`config.mk`:
```
export PLATFORM = asap7
export DESIGN_NAME = block_hit_judge
export DESIGN_NICKNAME = d
export VERILOG_FILES = /design/src/rtl/block_game_pkg.sv /design/src/rtl/bcd_score_counter.sv /design/src/rtl/block_hit_judge.sv
export SDC_FILE = /design/constraint.sdc
export NUM_CORES = 1
export LEC_CHECK = 0
export BUFFER_PORTS_ARGS = -buffer_cell BUFx2_ASAP7_75t_R
export CORE_MARGIN = 1.2
export CORE_UTILIZATION = 44
export CORNER = TC
export CTS_BUF_LIST = BUFx16f_ASAP7_75t_R
export CTS_CLUSTER_SIZE = 14
export DETAILED_ROUTE_END_ITERATION = 12
export PLACE_DENSITY = 0.86
export SLEW_MARGIN = 20
export SYNTH_ARGS = -nofsm -noshare
export SYNTH_HDL_FRONTEND = slang
export SYNTH_SLANG_ARGS = --single-unit
export TNS_END_PERCENT = 50
```
`constraint.sdc`:
```
# times in ps, capacitances in fF
create_clock -name clk -period 660 [get_ports clk]
set_clock_uncertainty 5 [all_clocks]
set_input_delay 33 -clock clk [delete_from_list [all_inputs] [get_ports clk]]
set_output_delay 33 -clock clk [all_outputs]
set_load 1 [all_outputs]
```
`src/rtl/block_game_pkg.sv`:
```
// Shared definitions for the falling-block hit judge: FSM encoding,
// row geometry and the BCD score ceiling.
package block_game_pkg;

  typedef enum logic [1:0] {
    ST_IDLE = 2'd0,
    ST_PLAY = 2'd1,
    ST_OVER = 2'd2
  } state_e;

  localparam int LANE_W = 2;
  localparam int ROW_W  = 8;

  localparam logic [15:0] BCD_MAX = 16'h9999;

endpackage

```
`src/rtl/bcd_score_counter.sv`:
```
// Four-digit BCD score register. Adds 0..4 per cycle with decimal carry
// and pins at 9999 instead of wrapping.
module bcd_score_counter
  import block_game_pkg::*;
(
  input  logic        clk,
  input  logic        rst,
  input  logic        clear_i,
  input  logic [2:0]  inc_i,
  output logic [15:0] score_o
);

  logic [15:0] score_q;
  logic [15:0] score_d;
  logic [2:0]  carry;
  logic [4:0]  dsum;

  always_comb begin
    score_d = score_q;
    carry   = inc_i;
    dsum    = '0;
    for (int d = 0; d < 4; d++) begin
      dsum = {1'b0, score_q[d*4 +: 4]} + {2'b00, carry};
      if (dsum > 5'd9) begin
        score_d[d*4 +: 4] = 4'(dsum - 5'd10);
        carry             = 3'd1;
      end else begin
        score_d[d*4 +: 4] = dsum[3:0];
        carry             = 3'd0;
      end
    end
    // a carry out of the thousands digit means the true sum exceeds 9999
    if (carry != 3'd0) score_d = BCD_MAX;
  end

  always_ff @(posedge clk) begin
    if (!rst) begin
      score_q <= '0;
    end else if (clear_i) begin
      score_q <= '0;
    end else begin
      score_q <= score_d;
    end
  end

  assign score_o = score_q;

endmodule

```
`src/rtl/block_hit_judge.sv`:
```
// Judges key presses against the bottom row of the falling-block field,
// tracking lives, per-lane hits and a BCD score across IDLE/PLAY/OVER.
module block_hit_judge
  import block_game_pkg::*;
#(
  parameter int LIVES_INIT = 3,
  parameter int LANES      = 4
) (
  input  logic             clk,
  input  logic             rst,
  input  logic             start,
  input  logic [63:0]      Disp_num,
  input  logic             EN,
  input  logic [LANES-1:0] key,
  output logic [15:0]      score,
  output logic [1:0]       lives,
  output logic             game_over,
  output logic             miss,
  output logic [ROW_W-1:0] row_mask
);

  localparam logic [1:0] LIVES_LOAD = 2'(LIVES_INIT);

  state_e           state_q;
  logic [1:0]       lives_q;
  logic [LANES-1:0] hit_mask_q;
  logic [LANES-1:0] hit_mask_d;
  logic [ROW_W-1:0] row_q;
  logic             miss_q;

  logic [LANES-1:0] win_occ;
  logic [LANES-1:0] prev_occ;
  logic [LANES-1:0] base_mask;
  logic [LANES-1:0] hit_vld;
  logic [LANES-1:0] key_bad;
  logic             play;
  logic             en_miss;
  logic             lose_life;
  logic [2:0]       hit_cnt;
  logic             unused_upper_rows;

  assign unused_upper_rows = ^Disp_num[63:ROW_W];

  always_comb begin
    win_occ  = '0;
    prev_occ = '0;
    row_mask = '0;
    for (int i = 0; i < LANES; i++) begin
      win_occ[i]  = |Disp_num[i*LANE_W +: LANE_W];
      prev_occ[i] = |row_q[i*LANE_W +: LANE_W];
      row_mask[i*LANE_W +: LANE_W] = hit_mask_q[i] ? '0 : Disp_num[i*LANE_W +: LANE_W];
    end
  end

  // On EN the window already holds the new row, so a same-cycle key is judged
  // against a clean mask while the miss check looks at the departed row_q.
  always_comb begin
    play       = (state_q == ST_PLAY) && !start;
    base_mask  = EN ? '0 : hit_mask_q;
    hit_vld    = play ? (key & win_occ & ~base_mask) : '0;
    key_bad    = play ? (key & ~(win_occ & ~base_mask)) : '0;
    en_miss    = play && EN && |(prev_occ & ~hit_mask_q);
    lose_life  = (|key_bad || en_miss) && (lives_q != 2'd0);
    hit_mask_d = play ? (base_mask | hit_vld) : hit_mask_q;
    hit_cnt    = '0;
    for (int i = 0; i < LANES; i++) hit_cnt = hit_cnt + {2'b00, hit_vld[i]};
  end

  always_ff @(posedge clk) begin
    if (!rst) begin
      state_q    <= ST_IDLE;
      lives_q    <= LIVES_LOAD;
      hit_mask_q <= '0;
      row_q      <= '0;
      miss_q     <= 1'b0;
    end else begin
      row_q  <= Disp_num[ROW_W-1:0];
      miss_q <= lose_life;
      if (start) begin
        state_q    <= ST_PLAY;
        lives_q    <= LIVES_LOAD;
        hit_mask_q <= '0;
      end else if (state_q == ST_PLAY) begin
        hit_mask_q <= hit_mask_d;
        if (lose_life) lives_q <= lives_q - 2'd1;
        if (lives_q == 2'd0) state_q <= ST_OVER;
      end
    end
  end

  bcd_score_counter u_score (
    .clk     (clk),
    .rst     (rst),
    .clear_i (start),
    .inc_i   (hit_cnt),
    .score_o (score)
  );

  assign lives     = lives_q;
  assign miss      = miss_q;
  assign game_over = (state_q == ST_OVER);

endmodule

```
* Yosys cells after proc, flatten, opt, wreduce, memory -nomap -nowiden
Cells that the tools add are included.
Cells by class: order comparisons 4, add/sub/neg operators 12, reductions and logical operators 27, equality and inequality tests 2, multiplexer cells 19, bitwise gates (word level) 10
Operators by type and width (number):
- $mux W4 | 7
- $and A4 B4 Y4 | 5
- $gt A5 B4 Y1 const B | 4
- $reduce_or A2 Y1 | 9
- $mux W16 | 1
- $sub A4 B4 Y4 const B | 4
- $add A4 B1 Y5 | 3
- $not A4 Y4 | 3
- $mux W2 | 4
- $reduce_and A2 Y1 | 4
- $reduce_or A4 Y1 | 2
- $mux W1 | 7
- $reduce_bool A2 Y1 | 3
- $add A4 B3 Y5 | 1
- $logic_and A1 B1 Y1 | 4
- $or A4 B4 Y4 | 1
- $add A2 B1 Y3 | 1
- $add A3 B1 Y3 | 1
- $reduce_bool A3 Y1 | 1
- $reduce_or A3 Y1 | 1
- $add A1 B1 Y2 | 1
- $eq A2 B1 Y1 const B | 1
- $eq A2 B2 Y1 const B | 1
- $logic_not A2 Y1 | 1
- other kinds (4) | 4
Storage, ports and cells: output and inout bits 28, register bits 33, word-level logic and storage cells 82

* Logic depth before layout (Yosys ltp)
Gate-level depths: netlist of run 1.
depth after elaboration 21, depth in mapped cells 15, mapped depth without buffers 13

* Cells and area by module
Synthesis of run 1 repeated with hierarchy kept, for this count alone.
Unflattened totals: cell total of the unflattened synthesis 218, area, all modules 27.921 µm²
Modules (own cells, without submodules):
- bcd_score_counter | sequential area each 4.666 µm², times used 1, area an instance 14.784 µm², cells each 120
- block_hit_judge | sequential area each 4.957 µm², times used 1, area an instance 13.137 µm², cells each 98

* Worst setup path after synthesis of run 1
No wires, ideal clock.
path type reg-to-reg, from register state_q[0], to register u_score.score_q[9] (netlist: u_score.score_o[9]), library setup time 20.5 ps, data required time 634.5 ps, cell stages (with the launch flop) 16, data arrival time 496.1 ps, path buffers 2, period minus slack after synthesis 521.6 ps, path slack 138.4 ps, path through DFFHQNx1 -> INVx1 -> AND3x1 -> AND3x1 -> FAx1 -> INVx1 -> FAx1 -> FAx1 -> BUFx3 -> NAND2x1 -> AO21x2 -> AO21x1 -> AO21x2 -> AO21x2 -> BUFx12f -> AND4x2
Between the ends: longest elaborated chain between the ends 20, elaborated cells on any way between the ends 22
Ends and longest elaborated chain:
- from (decl) | RTL line block_hit_judge.sv:24 | state_e state_q;
- from (signal assigned) | RTL line block_hit_judge.sv:71 | state_q <= ST_IDLE;
- from (signal assigned) | RTL line block_hit_judge.sv:80 | state_q <= ST_PLAY;
- from (signal assigned) | RTL line block_hit_judge.sv:86 | if (lives_q == 2'd0) state_q <= ST_OVER;
- $eq A2 B1 Y1 (*) | RTL line block_hit_judge.sv:58 | play = (state_q == ST_PLAY) && !start;
- $logic_and A1 B1 Y1 (*) | RTL line block_hit_judge.sv:58
- $mux W4 (*) | RTL line block_hit_judge.sv:60 | hit_vld = play ? (key & win_occ & ~base_mask) : '0;
- $add A1 B1 Y2 | RTL line block_hit_judge.sv:66 | for (int i = 0; i < LANES; i++) hit_cnt = hit_cnt + {2'b00, hit_vld[i]};
- $add A2 B1 Y3 | RTL line block_hit_judge.sv:66
- $add A3 B1 Y3 (*) | RTL line block_hit_judge.sv:66
- $add A4 B3 Y5 (*) | RTL line bcd_score_counter.sv:23 | dsum = {1'b0, score_q[d*4 +: 4]} + {2'b00, carry};
- $gt A5 B4 Y1 (*) | RTL line bcd_score_counter.sv:24 | if (dsum > 5'd9) begin
- [... 4 more ...]
- $add A4 B1 Y5 (*) | RTL line bcd_score_counter.sv:23
- $gt A5 B4 Y1 | RTL line bcd_score_counter.sv:24
- $mux W1 | RTL line bcd_score_counter.sv:24
- $add A4 B1 Y5 | RTL line bcd_score_counter.sv:23
- $gt A5 B4 Y1 | RTL line bcd_score_counter.sv:24
- $mux W1 | RTL line bcd_score_counter.sv:24
- $reduce_bool A3 Y1 | RTL line bcd_score_counter.sv:33 | if (carry != 3'd0) score_d = BCD_MAX;
- $reduce_or A3 Y1 (no line)
- to (signal assigned) | RTL line bcd_score_counter.sv:42 | score_q <= score_d;
- to (decl) | RTL line bcd_score_counter.sv:13 | logic [15:0] score_q;
Every way passes the cells marked *; elsewhere a longest branch is shown, timed or not. A chain may end at the register's enable or synchronous reset.

* Worst setup path after layout of run 1
from register state_q[0], to register u_score.score_q[1] (netlist: u_score.score_o[1])
Between the ends: longest elaborated chain between the ends 20, elaborated cells on any way between the ends 22
Ends and longest elaborated chain (RTL line):
- $eq A2 B1 Y1 (*) | block_hit_judge.sv:58
- $logic_and A1 B1 Y1 (*) | block_hit_judge.sv:58
- $mux W4 (*) | block_hit_judge.sv:60
- $add A1 B1 Y2 | block_hit_judge.sv:66
- $add A2 B1 Y3 | block_hit_judge.sv:66
- $add A3 B1 Y3 (*) | block_hit_judge.sv:66
- $add A4 B3 Y5 (*) | bcd_score_counter.sv:23
- $gt A5 B4 Y1 | bcd_score_counter.sv:24
- [... 4 more ...]
- $add A4 B1 Y5 | bcd_score_counter.sv:23
- $gt A5 B4 Y1 | bcd_score_counter.sv:24
- $mux W1 | bcd_score_counter.sv:24
- $add A4 B1 Y5 | bcd_score_counter.sv:23
- $gt A5 B4 Y1 | bcd_score_counter.sv:24
- $mux W1 | bcd_score_counter.sv:24
- $reduce_bool A3 Y1 | bcd_score_counter.sv:33
- $reduce_or A3 Y1 (no line)
Marks and branches as above.

==> results of run 1 <==
[critical path, delay by kind of cell, from the launching register on]
kind / cells / cell delay [ps]
and+or+nand+nor: 3 / 95
DFF: 1 / 54
AOI/OAI and AO/OA: 5 / 187
buffers and inverters: 3 / 66
adders and majority gates: 3 / 177
[power by group]
part           internal [uW]  switching, uW
Combinational           6.37           5.85
Clock                   53.4           25.9
Sequential              61.1          0.728
[cells by family after synthesis]
group,count (synthesis)
buffers and inverters,37
XOR/XNOR,7
flip-flops,33
AND/OR/NAND/NOR,70
AO/OA/AOI/OAI,52
adder cells (fa/ha/maj),3
[cell usage after synthesis (all sizes together), types with 6 or more instances]
cell,number
AND2,24
BUF,8
AOI21,8
DFFHQN,33
NOR2,10
XNOR2,6
AO21,13
NAND2,10
OA21,12
INV,29
AND3,12
[state kept, by name, indices dropped and copies added, names as in the netlist]
signal	flops
u_score.score_o	16
lives	2
hit_mask_q	4
miss	1
row_q	8
state_q	2
[repair_timing]
item	4_1_cts	5_1_grt
setup buffers	0	2
hold buffers	0	0
endpoints found under the setup margin	0	6
[how the worst max path moves through the flow]
| stage | cells past startpoint | startpoint | to |
|---|---|---|---|
| final | 14 | state_q[0]$_SDFFE_PN0P_ | u_score.score_o[1]$_SDFF_PP0_ |
| after global routing | 14 | state_q[0]$_SDFFE_PN0P_ | u_score.score_o[1]$_SDFF_PP0_ |
| after CTS | 13 | state_q[0]$_SDFFE_PN0P_ | u_score.score_o[10]$_SDFF_PP0_ |
| after detailed placement | 13 | state_q[0]$_SDFFE_PN0P_ | u_score.score_o[10]$_SDFF_PP0_ |
| after global placement | 13 | state_q[0]$_SDFFE_PN0P_ | u_score.score_o[10]$_SDFF_PP0_ |
| after floorplan | 15 | state_q[0]$_SDFFE_PN0P_ | u_score.score_o[9]$_SDFF_PP0_ |
[routing by layer]
metal  track usage (%)  part of all wire (%)  vias to the layer above
M1                   -                     -                      744
M2               11.04                    38                      892
M3               11.20                    47                       71
M4               2.354                   6.9                       34
M5               3.329                   7.5                        0
M6                   0                     0                        0
M7                   0                     0                        -
[per-stage QoR]
stage / instances / setup WS (ps) / hold slack (ps) / total power, uW / util [%]
after floorplan: 202 / 138.4 / 34.05 / 71.28 / -
after global placement: 291 / 13.92 / 53.40 / 75.02 / 53.57
after detailed placement: 291 / 9.719 / 53.45 / 75.19 / 53.57
after CTS: 299 / 12.63 / 11.10 / 154.0 / 56.80
after global routing: 301 / 38.88 / 11.46 / 156.7 / 57.12
final: 301 / 63.54 / 11.70 / 153.5 / 57.12
[layout make-up]
cell class | instances | area share, %
multi-input cells | 132 | 44.23
flip-flops and latches | 33 | 30.57
repair buffers | 45 | 10.51
clock buffers | 5 | 5.095
well taps | 54 | 5.002
inverters | 29 | 4.030
clock inverters | 3 | 0.5558
==> summary.md, run 1 <==
| Metric | Value |
|---|---|
| Drt wl/cell | `1.502 um` |
| Hold path startpoint | `Disp_num[1]` |
| R2R Path Start | `state_q[0]$_SDFFE_PN0P_` |
| RR Endpoint | `u_score.score_o[1]$_SDFF_PP0_` |
| PD cells | `4875 mW/mm^2` |
| Crit-path max FO | `13` |
| Hold EP | `row_q[1]$_SDFF_PN0_` |
| Post-DRT Antenna Nets | `0` |
| GRT Overall Usage | `5.701%` |
| CP required | `688 ps` |
| R2R cell count | `14` |
| Post-synthesis compound-gate area fraction | `23.16%` |
| Worst slew margin | `61.54%` |
| Post-synth cell types | `32` |
| Leakage | `0.03062 uW` |
| Most used flip-flop cell after synthesis | `DFFHQNx1` |
| Vias after detailed routing | `1741` |
| Largest family of logic cells by synthesized area | `simple AND/OR/NAND/NOR gates` |
| Vias in the first global route | `1689` |
| Status | `finished clean` |
| Resized Gates After CTS | `0` |
| Simple-gate portion of the synthesized area | `24.29%` |
| Clock buffer depth | `2` |
| 1st-pass router iterations | `3` |
| Crit path cell chain | `INVx1 > AND3x1 > AND3x1 > FAx1 > INVx1 > FAx1 > FAx1 > BUFx3 > NOR2x1 > OA21x2 > AO21x1 > AO21x2 > AO21x2 > OA211x2` |
| Area share of xor/xnor cells in the synthesized design | `4.370%` |
| HPWL after DPL | `348.4 um` |
| Crit Path Class | `reg2reg` |
| Top post-synthesis cells by area | `DFFHQNx1, AND2x2, INVx1` |
| DR WL M3 | `212 um` |
| RSZ-0062 raised after global routing | `no` |
| Ports | `100` |
| Hold Path Class | `in2reg` |
| Clock Sinks | `33` |
| 1st-iter DRT viols | `27` |
| Pin count of the biggest net entering global routing | `14` |
| CTS Buf Count | `5` |
| # rows | `27` |
| H-Tree Depth | `2` |
| Design area | `31.48 sq um` |
| Routed WL | `452 um` |
| Ys Warns | `1` |
| Fmax | `1.677 GHz` |
| Multi-input gate area | `13.92 sq um` |
| Die Width | `10.04 um` |
| Final worst path period share | `90.37%` |
| CP Data Arrival Time | `625 ps` |
| Most frequent cells in the layout | `BUFx2, DFFHQNx1, INVx1, AND2x2` |
| Layout area overhead | `22.53%` |
| Hold path depth | `2` |
| Total grt overflow | `0` |
| Wl on M2 | `174 um` |
| Post-Synthesis Cells | `202` |
| CTS tree | `done` |
| Ant. Diodes | `0` |
| Final setup viols | `0` |
| Period minus WS final | `596.5 ps` |
| Dominant cell type by area after synthesis | `DFFHQNx1` |
| Storage cell area | `9.623 sq um` |
| Initial Util | `46.61%` |
| Worst path max stage delay | `86 ps` |
| Number of fill cells | `309` |
| Asr flop ratio synth | `0%` |
| Area post-placement | `29.52 sq um` |
| Pins over their slew limit | `0` |
| Maxcap violations | `0` |
| Worst-Margin Slew | `123.1 ps` |
| Synth top area share | `37.46%` |
| Die H | `10.04 um` |
| Post-synthesis adder-cell area fraction | `2.384%` |
| Most common cell after layout, fill and taps aside | `BUFx2` |
| #FFs+latches synth | `33` |
| M4 Wirelength | `31 um` |
| Die area | `100.8 sq um` |
| Final hold violations | `0` |
| Worst Setup Start Kind | `register` |
| Post-synth net total | `277` |
| Nets | `321` |
| Crit-path slowest cell | `FAx1` |
| Port Buffers | `43` |
| Clock Latency Late Sink | `40 ps` |
| DR vias/cell | `5.784` |
| Share of layout cells above drive strength 1 | `46.15%` |
| Mapped Area | `25.69 sq um` |
| R2r setup slk | `64 ps` |
| Mean Syn Cell Area | `0.1272 sq um` |
| Register area share after synthesis | `37.46%` |
| Total negative slack | `0 ps` |
| DRC viols | `0` |
| Buffer type at the clock tree root | `BUFx16f` |
| Core Area | `55.11 sq um` |
| Worst vdd ir | `0.001391 V` |
| Most frequent CP cell | `FAx1` |
| CP Capture Type | `register` |
| First-pass GRT wire length | `714 um` |
| RePlAce Congestion | `0.5289` |
| Clock transition at path regs | `10 ps` |
Power figures use the tool's default switching activity.
==> run 2, diff against run 1 <==
--- a/config.mk
+++ b/config.mk
@@ -5,6 +5,7 @@
 export SDC_FILE = /design/constraint.sdc
 export NUM_CORES = 1
 export LEC_CHECK = 0
+export ABC_AREA = 1
 export BUFFER_PORTS_ARGS = -buffer_cell BUFx2_ASAP7_75t_R
 export CORE_MARGIN = 1.2
 export CORE_UTILIZATION = 44
==> run 2 against run 1 <==
Net effect:
- setup slack worse by 9.3 ps
- wire length down 3.8%
- critical path type unchanged
- maximum frequency down 1.5%
- area after synthesis down 0.40%
- combinational power up 11%
- count of clock-buffer cells in the layout up 1
==> summary.md, run 2 <==
| Metric | Value |
|---|---|
| Initial Util | `46.43% (was 46.61%)` |
| Clock Sinks | `33 (unchanged)` |
| Ports | `100 (unchanged)` |
| Leakage | `0.03113 uW (was 0.03062 uW)` |
| Routed WL | `435 um (was 452 um)` |
| Final hold violations | `0 (unchanged)` |
| Worst vdd ir | `0.001693 V (was 0.001391 V)` |
| Ys Warns | `1 (unchanged)` |
| Register area share after synthesis | `37.61% (was 37.46%)` |
| Top post-synthesis cells by area | `DFFHQNx1, AND2x2, INVx1 (unchanged)` |
| Pin count of the biggest net entering global routing | `12 (was 14)` |
| Final setup viols | `0 (unchanged)` |
| Final worst path period share | `91.78% (was 90.37%)` |
| Port Buffers | `43 (unchanged)` |
| H-Tree Depth | `2 (unchanged)` |
| Pins over their slew limit | `0 (unchanged)` |
| Vias in the first global route | `1697 (was 1689)` |
| Mean Syn Cell Area | `0.1224 sq um (was 0.1272 sq um)` |
| HPWL after DPL | `352.5 um (was 348.4 um)` |
| R2r setup slk | `54 ps (was 64 ps)` |
| Clock buffer depth | `2 (unchanged)` |
| Worst-Margin Slew | `111.9 ps (was 123.1 ps)` |
| Die area | `100.5 sq um (was 100.8 sq um)` |
| Fmax | `1.651 GHz (was 1.677 GHz)` |
| Asr flop ratio synth | `0% (unchanged)` |
| Buffer type at the clock tree root | `BUFx16f (unchanged)` |
| Die H | `10.03 um (was 10.04 um)` |
| GRT Overall Usage | `5.517% (was 5.701%)` |
| #FFs+latches synth | `33 (unchanged)` |
| Clock Latency Late Sink | `39 ps (was 40 ps)` |
| Vias after detailed routing | `1805 (was 1741)` |
| Clock transition at path regs | `9 ps (was 10 ps)` |
| First-pass GRT wire length | `718 um (was 714 um)` |
| Total power | `163.5 uW (was 153.5 uW)` |
| CP required | `689 ps (was 688 ps)` |
| Status | `finished clean (unchanged)` |
| Synth top area share | `37.61% (was 37.46%)` |
| Maxcap violations | `0 (unchanged)` |
| Die Width | `10.03 um (was 10.04 um)` |
| Synth cell count leaders | `INVx1, DFFHQNx1, AND2x2 (was DFFHQNx1, INVx1, AND2x2)` |
| 1st-iter DRT viols | `23 (was 27)` |
| Worst slew margin | `65.04% (was 61.54%)` |
| Most used flip-flop cell after synthesis | `DFFHQNx1 (unchanged)` |
| Period minus WS final | `605.7 ps (was 596.5 ps)` |
| Crit-path max FO | `9 (was 13)` |
| 1st-pass router iterations | `2 (was 3)` |
| Core Area | `55.11 sq um (unchanged)` |
| DR vias/cell | `5.767 (was 5.784)` |
| Total grt overflow | `0 (unchanged)` |
| CTS tree | `done (unchanged)` |
| Hold Path Class | `in2reg (unchanged)` |
| Ant. Diodes | `0 (unchanged)` |
| Layout area overhead | `26.27% (was 22.53%)` |
| Post-synth net total | `284 (was 277)` |
| Worst Setup Start Kind | `register (unchanged)` |
| CP Data Arrival Time | `635 ps (was 625 ps)` |
| RePlAce Congestion | `0.5229 (was 0.5289)` |
| Count leader, synth | `INVx1 (was DFFHQNx1)` |
| CTS Buf Count | `5 (unchanged)` |
| Nets | `334 (was 321)` |
| Crit Path Class | `reg2reg (unchanged)` |
| Number of flip-flops in the largest register | `16 (unchanged)` |
| Post-synth cell types | `27 (was 32)` |
| Mapped Area | `25.59 sq um (was 25.69 sq um)` |
| Post-Synthesis Cells | `209 (was 202)` |
| Dominant cell type by area after synthesis | `DFFHQNx1 (unchanged)` |
| Drt wl/cell | `1.390 um (was 1.502 um)` |
| Total negative slack | `0 ps (unchanged)` |
| DRC viols | `0 (unchanged)` |
| Share of layout cells above drive strength 1 | `42.47% (was 46.15%)` |
| # rows | `27 (unchanged)` |
| Post-DRT Antenna Nets | `0 (unchanged)` |
| CP Capture Type | `register (unchanged)` |
| PD cells | `5061 mW/mm^2 (was 4875 mW/mm^2)` |
| Most frequent cells in the layout | `INVx1, BUFx2, DFFHQNx1, AND2x2, OA21x2 (was BUFx2, DFFHQNx1, INVx1, AND2x2)` |
| RSZ-0062 raised after global routing | `no (unchanged)` |
run 2: cell count changes after synthesis, moves of 3 or more:
cell     change
AO22x1       +3
AOI21x1      +3
INVx2        +3
OA21x2       +4
AND3x1       -5
OA211x2      -5
XNOR2x2      -5
INVx1       +14
OAI21x1      +5
OA22x2       -4
XOR2x2       +6
run 2: area by class of cell:
type	count	area, sq um
fillers	276	22.80
multi-input cells	127	13.69
flip-flops and latches	33	9.623
repair buffers	45	3.310
inverters	47	2.129
clock buffers	6	1.925
well taps	54	1.575
clock inverters	1	0.05832
run 2: timing repair:
item,4_1_cts,5_1_grt
setup buffers,0,2
gates resized for setup,0,0
hold buffers,0,0
endpoints found under the setup margin,0,5
run 2: stage by stage:
stage / hold WS, ps / cell area, sq um / utilization (%) / worst slack (ps) / std cells
detailed placement: 50.11 / 30.15 / 54.71 / 32.28 / 304
floorplan: 34.05 / 25.59 / - / 83.90 / 209
finish: 12.95 / 32.31 / 58.62 / 54.27 / 313
global route: 12.54 / 32.31 / 58.62 / 26.06 / 313
CTS: 12.72 / 32.13 / 58.31 / 28.31 / 311
global placement: 49.91 / 30.15 / 54.71 / 36.75 / 304
run 2: cells by family (layout without fill, tap and decap cells):
kind of cell	count (synthesis)	after routing	share of synthesized area, %
simple gates	61	61	21.71
fa+ha+maj	4	4	2.906
compound gates	54	54	23.87
flops	33	33	37.61
buf+inv	49	99	8.889
xor+xnor	8	8	5.014
run 2: where the power goes:
part           switching (uW)  leakage, uW  internal (uW)
Combinational            6.79       0.0207           6.68
Sequential              0.510      0.00730           61.2
Clock                    25.4      0.00312           62.9
Total                    32.7       0.0311            131
run 2: critical path: stages (launching register included):
cell	delay, ps
DFFHQNx1	52
INVx1	22
AND3x1	41
AND3x1	39
FAx1	54
INVx1	20
FAx1	35
FAx1	73
BUFx3	28
NOR2x1	15
AOI21x1	18
AOI21x1	14
AOI21x1	23
AOI21x1	15
AOI21x1	23
AOI21x1	15
AOI21x1	47
NOR2x2	29
AND2x2	28
run 2: per-layer routing:
layer / vias to the layer above / global-route usage (%) / routed length [um]
M1: 749 / - / -
M2: 948 / 12.18 / 176
M3: 87 / 10.55 / 205
M4: 21 / 2.070 / 35
M5: 0 / 2.149 / 18
M6: 0 / 0 / 0
M7: - / 0 / 0
run 2: path summary, 6_finish.rpt:
check                                                      to               startpoint  cells past startpoint
worst max-delay path            u_score.score_o[1]$_SDFF_PP0_  state_q[0]$_SDFFE_PN0P_                     18
worst min register to register          lives[1]$_SDFFE_PP1P_    lives[1]$_SDFFE_PP1P_                      1
worst min-delay path                      row_q[1]$_SDFF_PN0_              Disp_num[1]                      2
worst max register to register  u_score.score_o[1]$_SDFF_PP0_  state_q[0]$_SDFFE_PN0P_                     18
==> run 3, diff against run 2 <==
--- a/config.mk
+++ b/config.mk
@@ -8,12 +8,12 @@
 export ABC_AREA = 1
 export BUFFER_PORTS_ARGS = -buffer_cell BUFx2_ASAP7_75t_R
 export CORE_MARGIN = 1.2
-export CORE_UTILIZATION = 44
+export CORE_UTILIZATION = 47
 export CORNER = TC
 export CTS_BUF_LIST = BUFx16f_ASAP7_75t_R
 export CTS_CLUSTER_SIZE = 14
 export DETAILED_ROUTE_END_ITERATION = 12
-export PLACE_DENSITY = 0.86
+export PLACE_DENSITY = 0.9
 export SLEW_MARGIN = 20
 export SYNTH_ARGS = -nofsm -noshare
 export SYNTH_HDL_FRONTEND = slang
==> run 3 against run 2 <==
Net effect:
- hold slack better by 0.10 ps
- count of clock-buffer cells in the layout is 1 lower
- setup slack better by 1.5 ps
- first-iteration DRC count is 35% lower
- critical path depth is 1 higher
- critical endpoint is now u_score.score_o[2]$_SDFF_PP0_
==> summary.md, run 3 (synthesis results as in run 2) <==
| Metric | Value |
|---|---|
| CP Data Arrival Time | `634 ps (was 635 ps)` |
| Crit Path Class | `reg2reg (unchanged)` |
| Maxcap violations | `0 (unchanged)` |
| Clock transition at path regs | `10 ps (was 9 ps)` |
| Switching power of the nets | `32.90 uW (was 32.75 uW)` |
| Share of power burned in combinational logic | `8.7% (was 8.3%)` |
| Pin count of the biggest net entering global routing | `12 (unchanged)` |
| Drt wl/cell | `1.452 um (was 1.390 um)` |
| DRC viols | `0 (unchanged)` |
| GRT Overall Usage | `6.122% (was 5.517%)` |
| Number of fill cells | `294 (was 276)` |
| Flop pwr share | `40.0% (was 37.7%)` |
| Die area | `95.61 sq um (was 100.5 sq um)` |
| Buffer type at the clock tree root | `BUFx16f (unchanged)` |
| Worst slew margin | `64.18% (was 65.04%)` |
| Dpl ws | `29.16 ps (was 32.28 ps)` |
| Initial Util | `50.00% (was 46.43%)` |
| Final hold violations | `0 (unchanged)` |
| Total negative slack | `0 ps (unchanged)` |
| H-Tree Depth | `2 (unchanged)` |
| PD cells | `4810 mW/mm^2 (was 5061 mW/mm^2)` |
| Period minus WS final | `604.2 ps (was 605.7 ps)` |
| Share of layout cells above drive strength 1 | `42.31% (was 42.47%)` |
| Ant. Diodes | `0 (unchanged)` |
| Crit path cell chain | `INVx1 > AO22x1 > INVx1 > AND3x1 > FAx1 > INVx1 > FAx1 > FAx1 > BUFx3 > NOR2x1 > AOI21x1 > AOI21x1 > AOI21x1 > AOI21x1 > AOI21x1 > AOI21x1 > AOI21x1 > NOR2x2 > AND2x2 (was INVx1 > AND3x1 > AND3x1 > FAx1 > INVx1 > FAx1 > FAx1 > BUFx3 > NOR2x1 > AOI21x1 > AOI21x1 > AOI21x1 > AOI21x1 > AOI21x1 > AOI21x1 > AOI21x1 > NOR2x2 > AND2x2)` |
| CP Capture Type | `register (unchanged)` |
| Ports | `100 (unchanged)` |
| RSZ-0062 raised after global routing | `no (unchanged)` |
| Die Width | `9.778 um (was 10.03 um)` |
| RePlAce Congestion | `0.5071 (was 0.5229)` |
| Routed WL | `453 um (was 435 um)` |
| DR WL M3 | `220 um (was 205 um)` |
| Crit-path slowest cell | `FAx1 (unchanged)` |
| Clk network pwr share | `51.2% (was 54.0%)` |
| Pins over their slew limit | `0 (unchanged)` |
| Core Area | `51.18 sq um (was 55.11 sq um)` |
| Most frequent cells in the layout | `INVx1, BUFx2, DFFHQNx1, AND2x2, OA21x2 (unchanged)` |
| CTS Buf Count | `5 (unchanged)` |
| Worst Setup Start Kind | `register (unchanged)` |
| Slack of the critical path | `55.80 ps (was 54.27 ps)` |
| Internal power | `121.2 uW (was 130.7 uW)` |
| # rows | `26 (was 27)` |
| Nets | `334 (unchanged)` |
| Crit-path max FO | `9 (unchanged)` |
| Clock Latency Late Sink | `41 ps (was 39 ps)` |
| Hold slack final | `13.05 ps (was 12.95 ps)` |
| Vias after detailed routing | `1798 (was 1805)` |
| HPWL after DPL | `365.6 um (was 352.5 um)` |
| 1st-pass router iterations | `2 (unchanged)` |
| CTS tree | `done (unchanged)` |
| Total grt overflow | `0 (unchanged)` |
| Leakage | `0.03072 uW (was 0.03113 uW)` |
| Worst path max stage delay | `71 ps (was 73 ps)` |
| CP required | `689 ps (about the same)` |
| Port Buffers | `43 (unchanged)` |
| Wl on M2 | `173 um (was 176 um)` |
| 1st-iter DRT viols | `15 (was 23)` |
| Fmax | `1.655 GHz (was 1.651 GHz)` |
| Status | `finished clean (unchanged)` |
| Worst vdd ir | `0.001680 V (was 0.001693 V)` |
| DP Cell Count | `302 (was 304)` |
| Sw Share | `21.34% (was 20.03%)` |
| Number of flip-flops in the largest register | `16 (unchanged)` |
| Most common cell after layout, fill and taps aside | `INVx1` |
| Clock Sinks | `33 (unchanged)` |
| Final worst path period share | `91.55% (was 91.78%)` |
| Clock buffer depth | `2 (unchanged)` |
| Post-DRT Antenna Nets | `0 (unchanged)` |
| Hold Path Class | `in2reg (unchanged)` |
| Final setup viols | `0 (unchanged)` |
| Non-filler instance count after layout | `312 (was 313)` |
| Die H | `9.778 um (was 10.03 um)` |
| First-pass GRT wire length | `768 um (was 718 um)` |
| Most frequent CP cell | `AOI21x1 (unchanged)` |
| M4 Wirelength | `38 um (was 35 um)` |
| Cts hold-fix bufs | `0 (unchanged)` |
| Worst-Margin Slew | `114.6 ps (was 111.9 ps)` |
| Layout area overhead | `25.24% (was 26.27%)` |
| DR vias/cell | `5.763 (was 5.767)` |
| Vias in the first global route | `1816 (was 1697)` |
## run 3: timing repair
item,CTS,global route
endpoints found under the setup margin,0,7
gates resized for setup,0,0
setup buffers,0,2
## run 3: critical path: cells and delay by family (launching register included)
kind / cells / cell delay (ps)
fa+ha+maj: 3 / 159
flops: 1 / 57
buf+inv: 4 / 76
simple gates: 4 / 107
compound gates: 8 / 191
## run 3: worst paths after layout
path	start	endpoint	slack (ps)	cells after the start
min	Disp_num[3]	row_q[3]$_SDFF_PN0_	13	2
max	hit_mask_q[1]$_SDFFE_PP0P_	u_score.score_o[2]$_SDFF_PP0_	56	19
min reg2reg	lives[1]$_SDFFE_PP1P_	lives[1]$_SDFFE_PP1P_	51	1
max reg2reg	hit_mask_q[1]$_SDFFE_PP0P_	u_score.score_o[2]$_SDFF_PP0_	56	19
## run 3: metrics by stage
stage | util [%] | total power (uW) | instance area (sq um)
after floorplan | - | 72.07 | 25.59
after global placement | 58.80 | 75.95 | 30.09
after detailed placement | 58.80 | 76.18 | 30.09
after CTS | 62.28 | 154.6 | 31.87
after global routing | 62.62 | 157.8 | 32.05
final | 62.62 | 154.2 | 32.05
## run 3: area by class of cell
| class | count | area (sq um) | area share, % |
|---|---|---|---|
| timing repair buffer | 45 | 3.310 | 10.33 |
| clock inverter | 3 | 0.1750 | 0.5460 |
| inverter | 47 | 2.129 | 6.642 |
| clock buffer | 5 | 1.604 | 5.005 |
| tap | 52 | 1.516 | 4.732 |
| multi-input combinational | 127 | 13.69 | 42.72 |
| sequential | 33 | 9.623 | 30.03 |
## run 3: power by group through the flow
stage	combinational (uW)	sequential (uW)	clock [uW]
after detailed placement	13.2	63.0	0
after floorplan	9.17	62.9	0
after global placement	13.0	62.9	0
after global routing	14.3	61.7	81.8
final	13.5	61.7	79.0
after CTS	13.3	61.7	79.6
## run 3: metal layers
metal,global-route usage (%),share of wire (%)
M7,0,0
M6,0,0
M5,2.419,4.6
M4,2.998,8.4
M3,12.33,49
M2,12.05,38
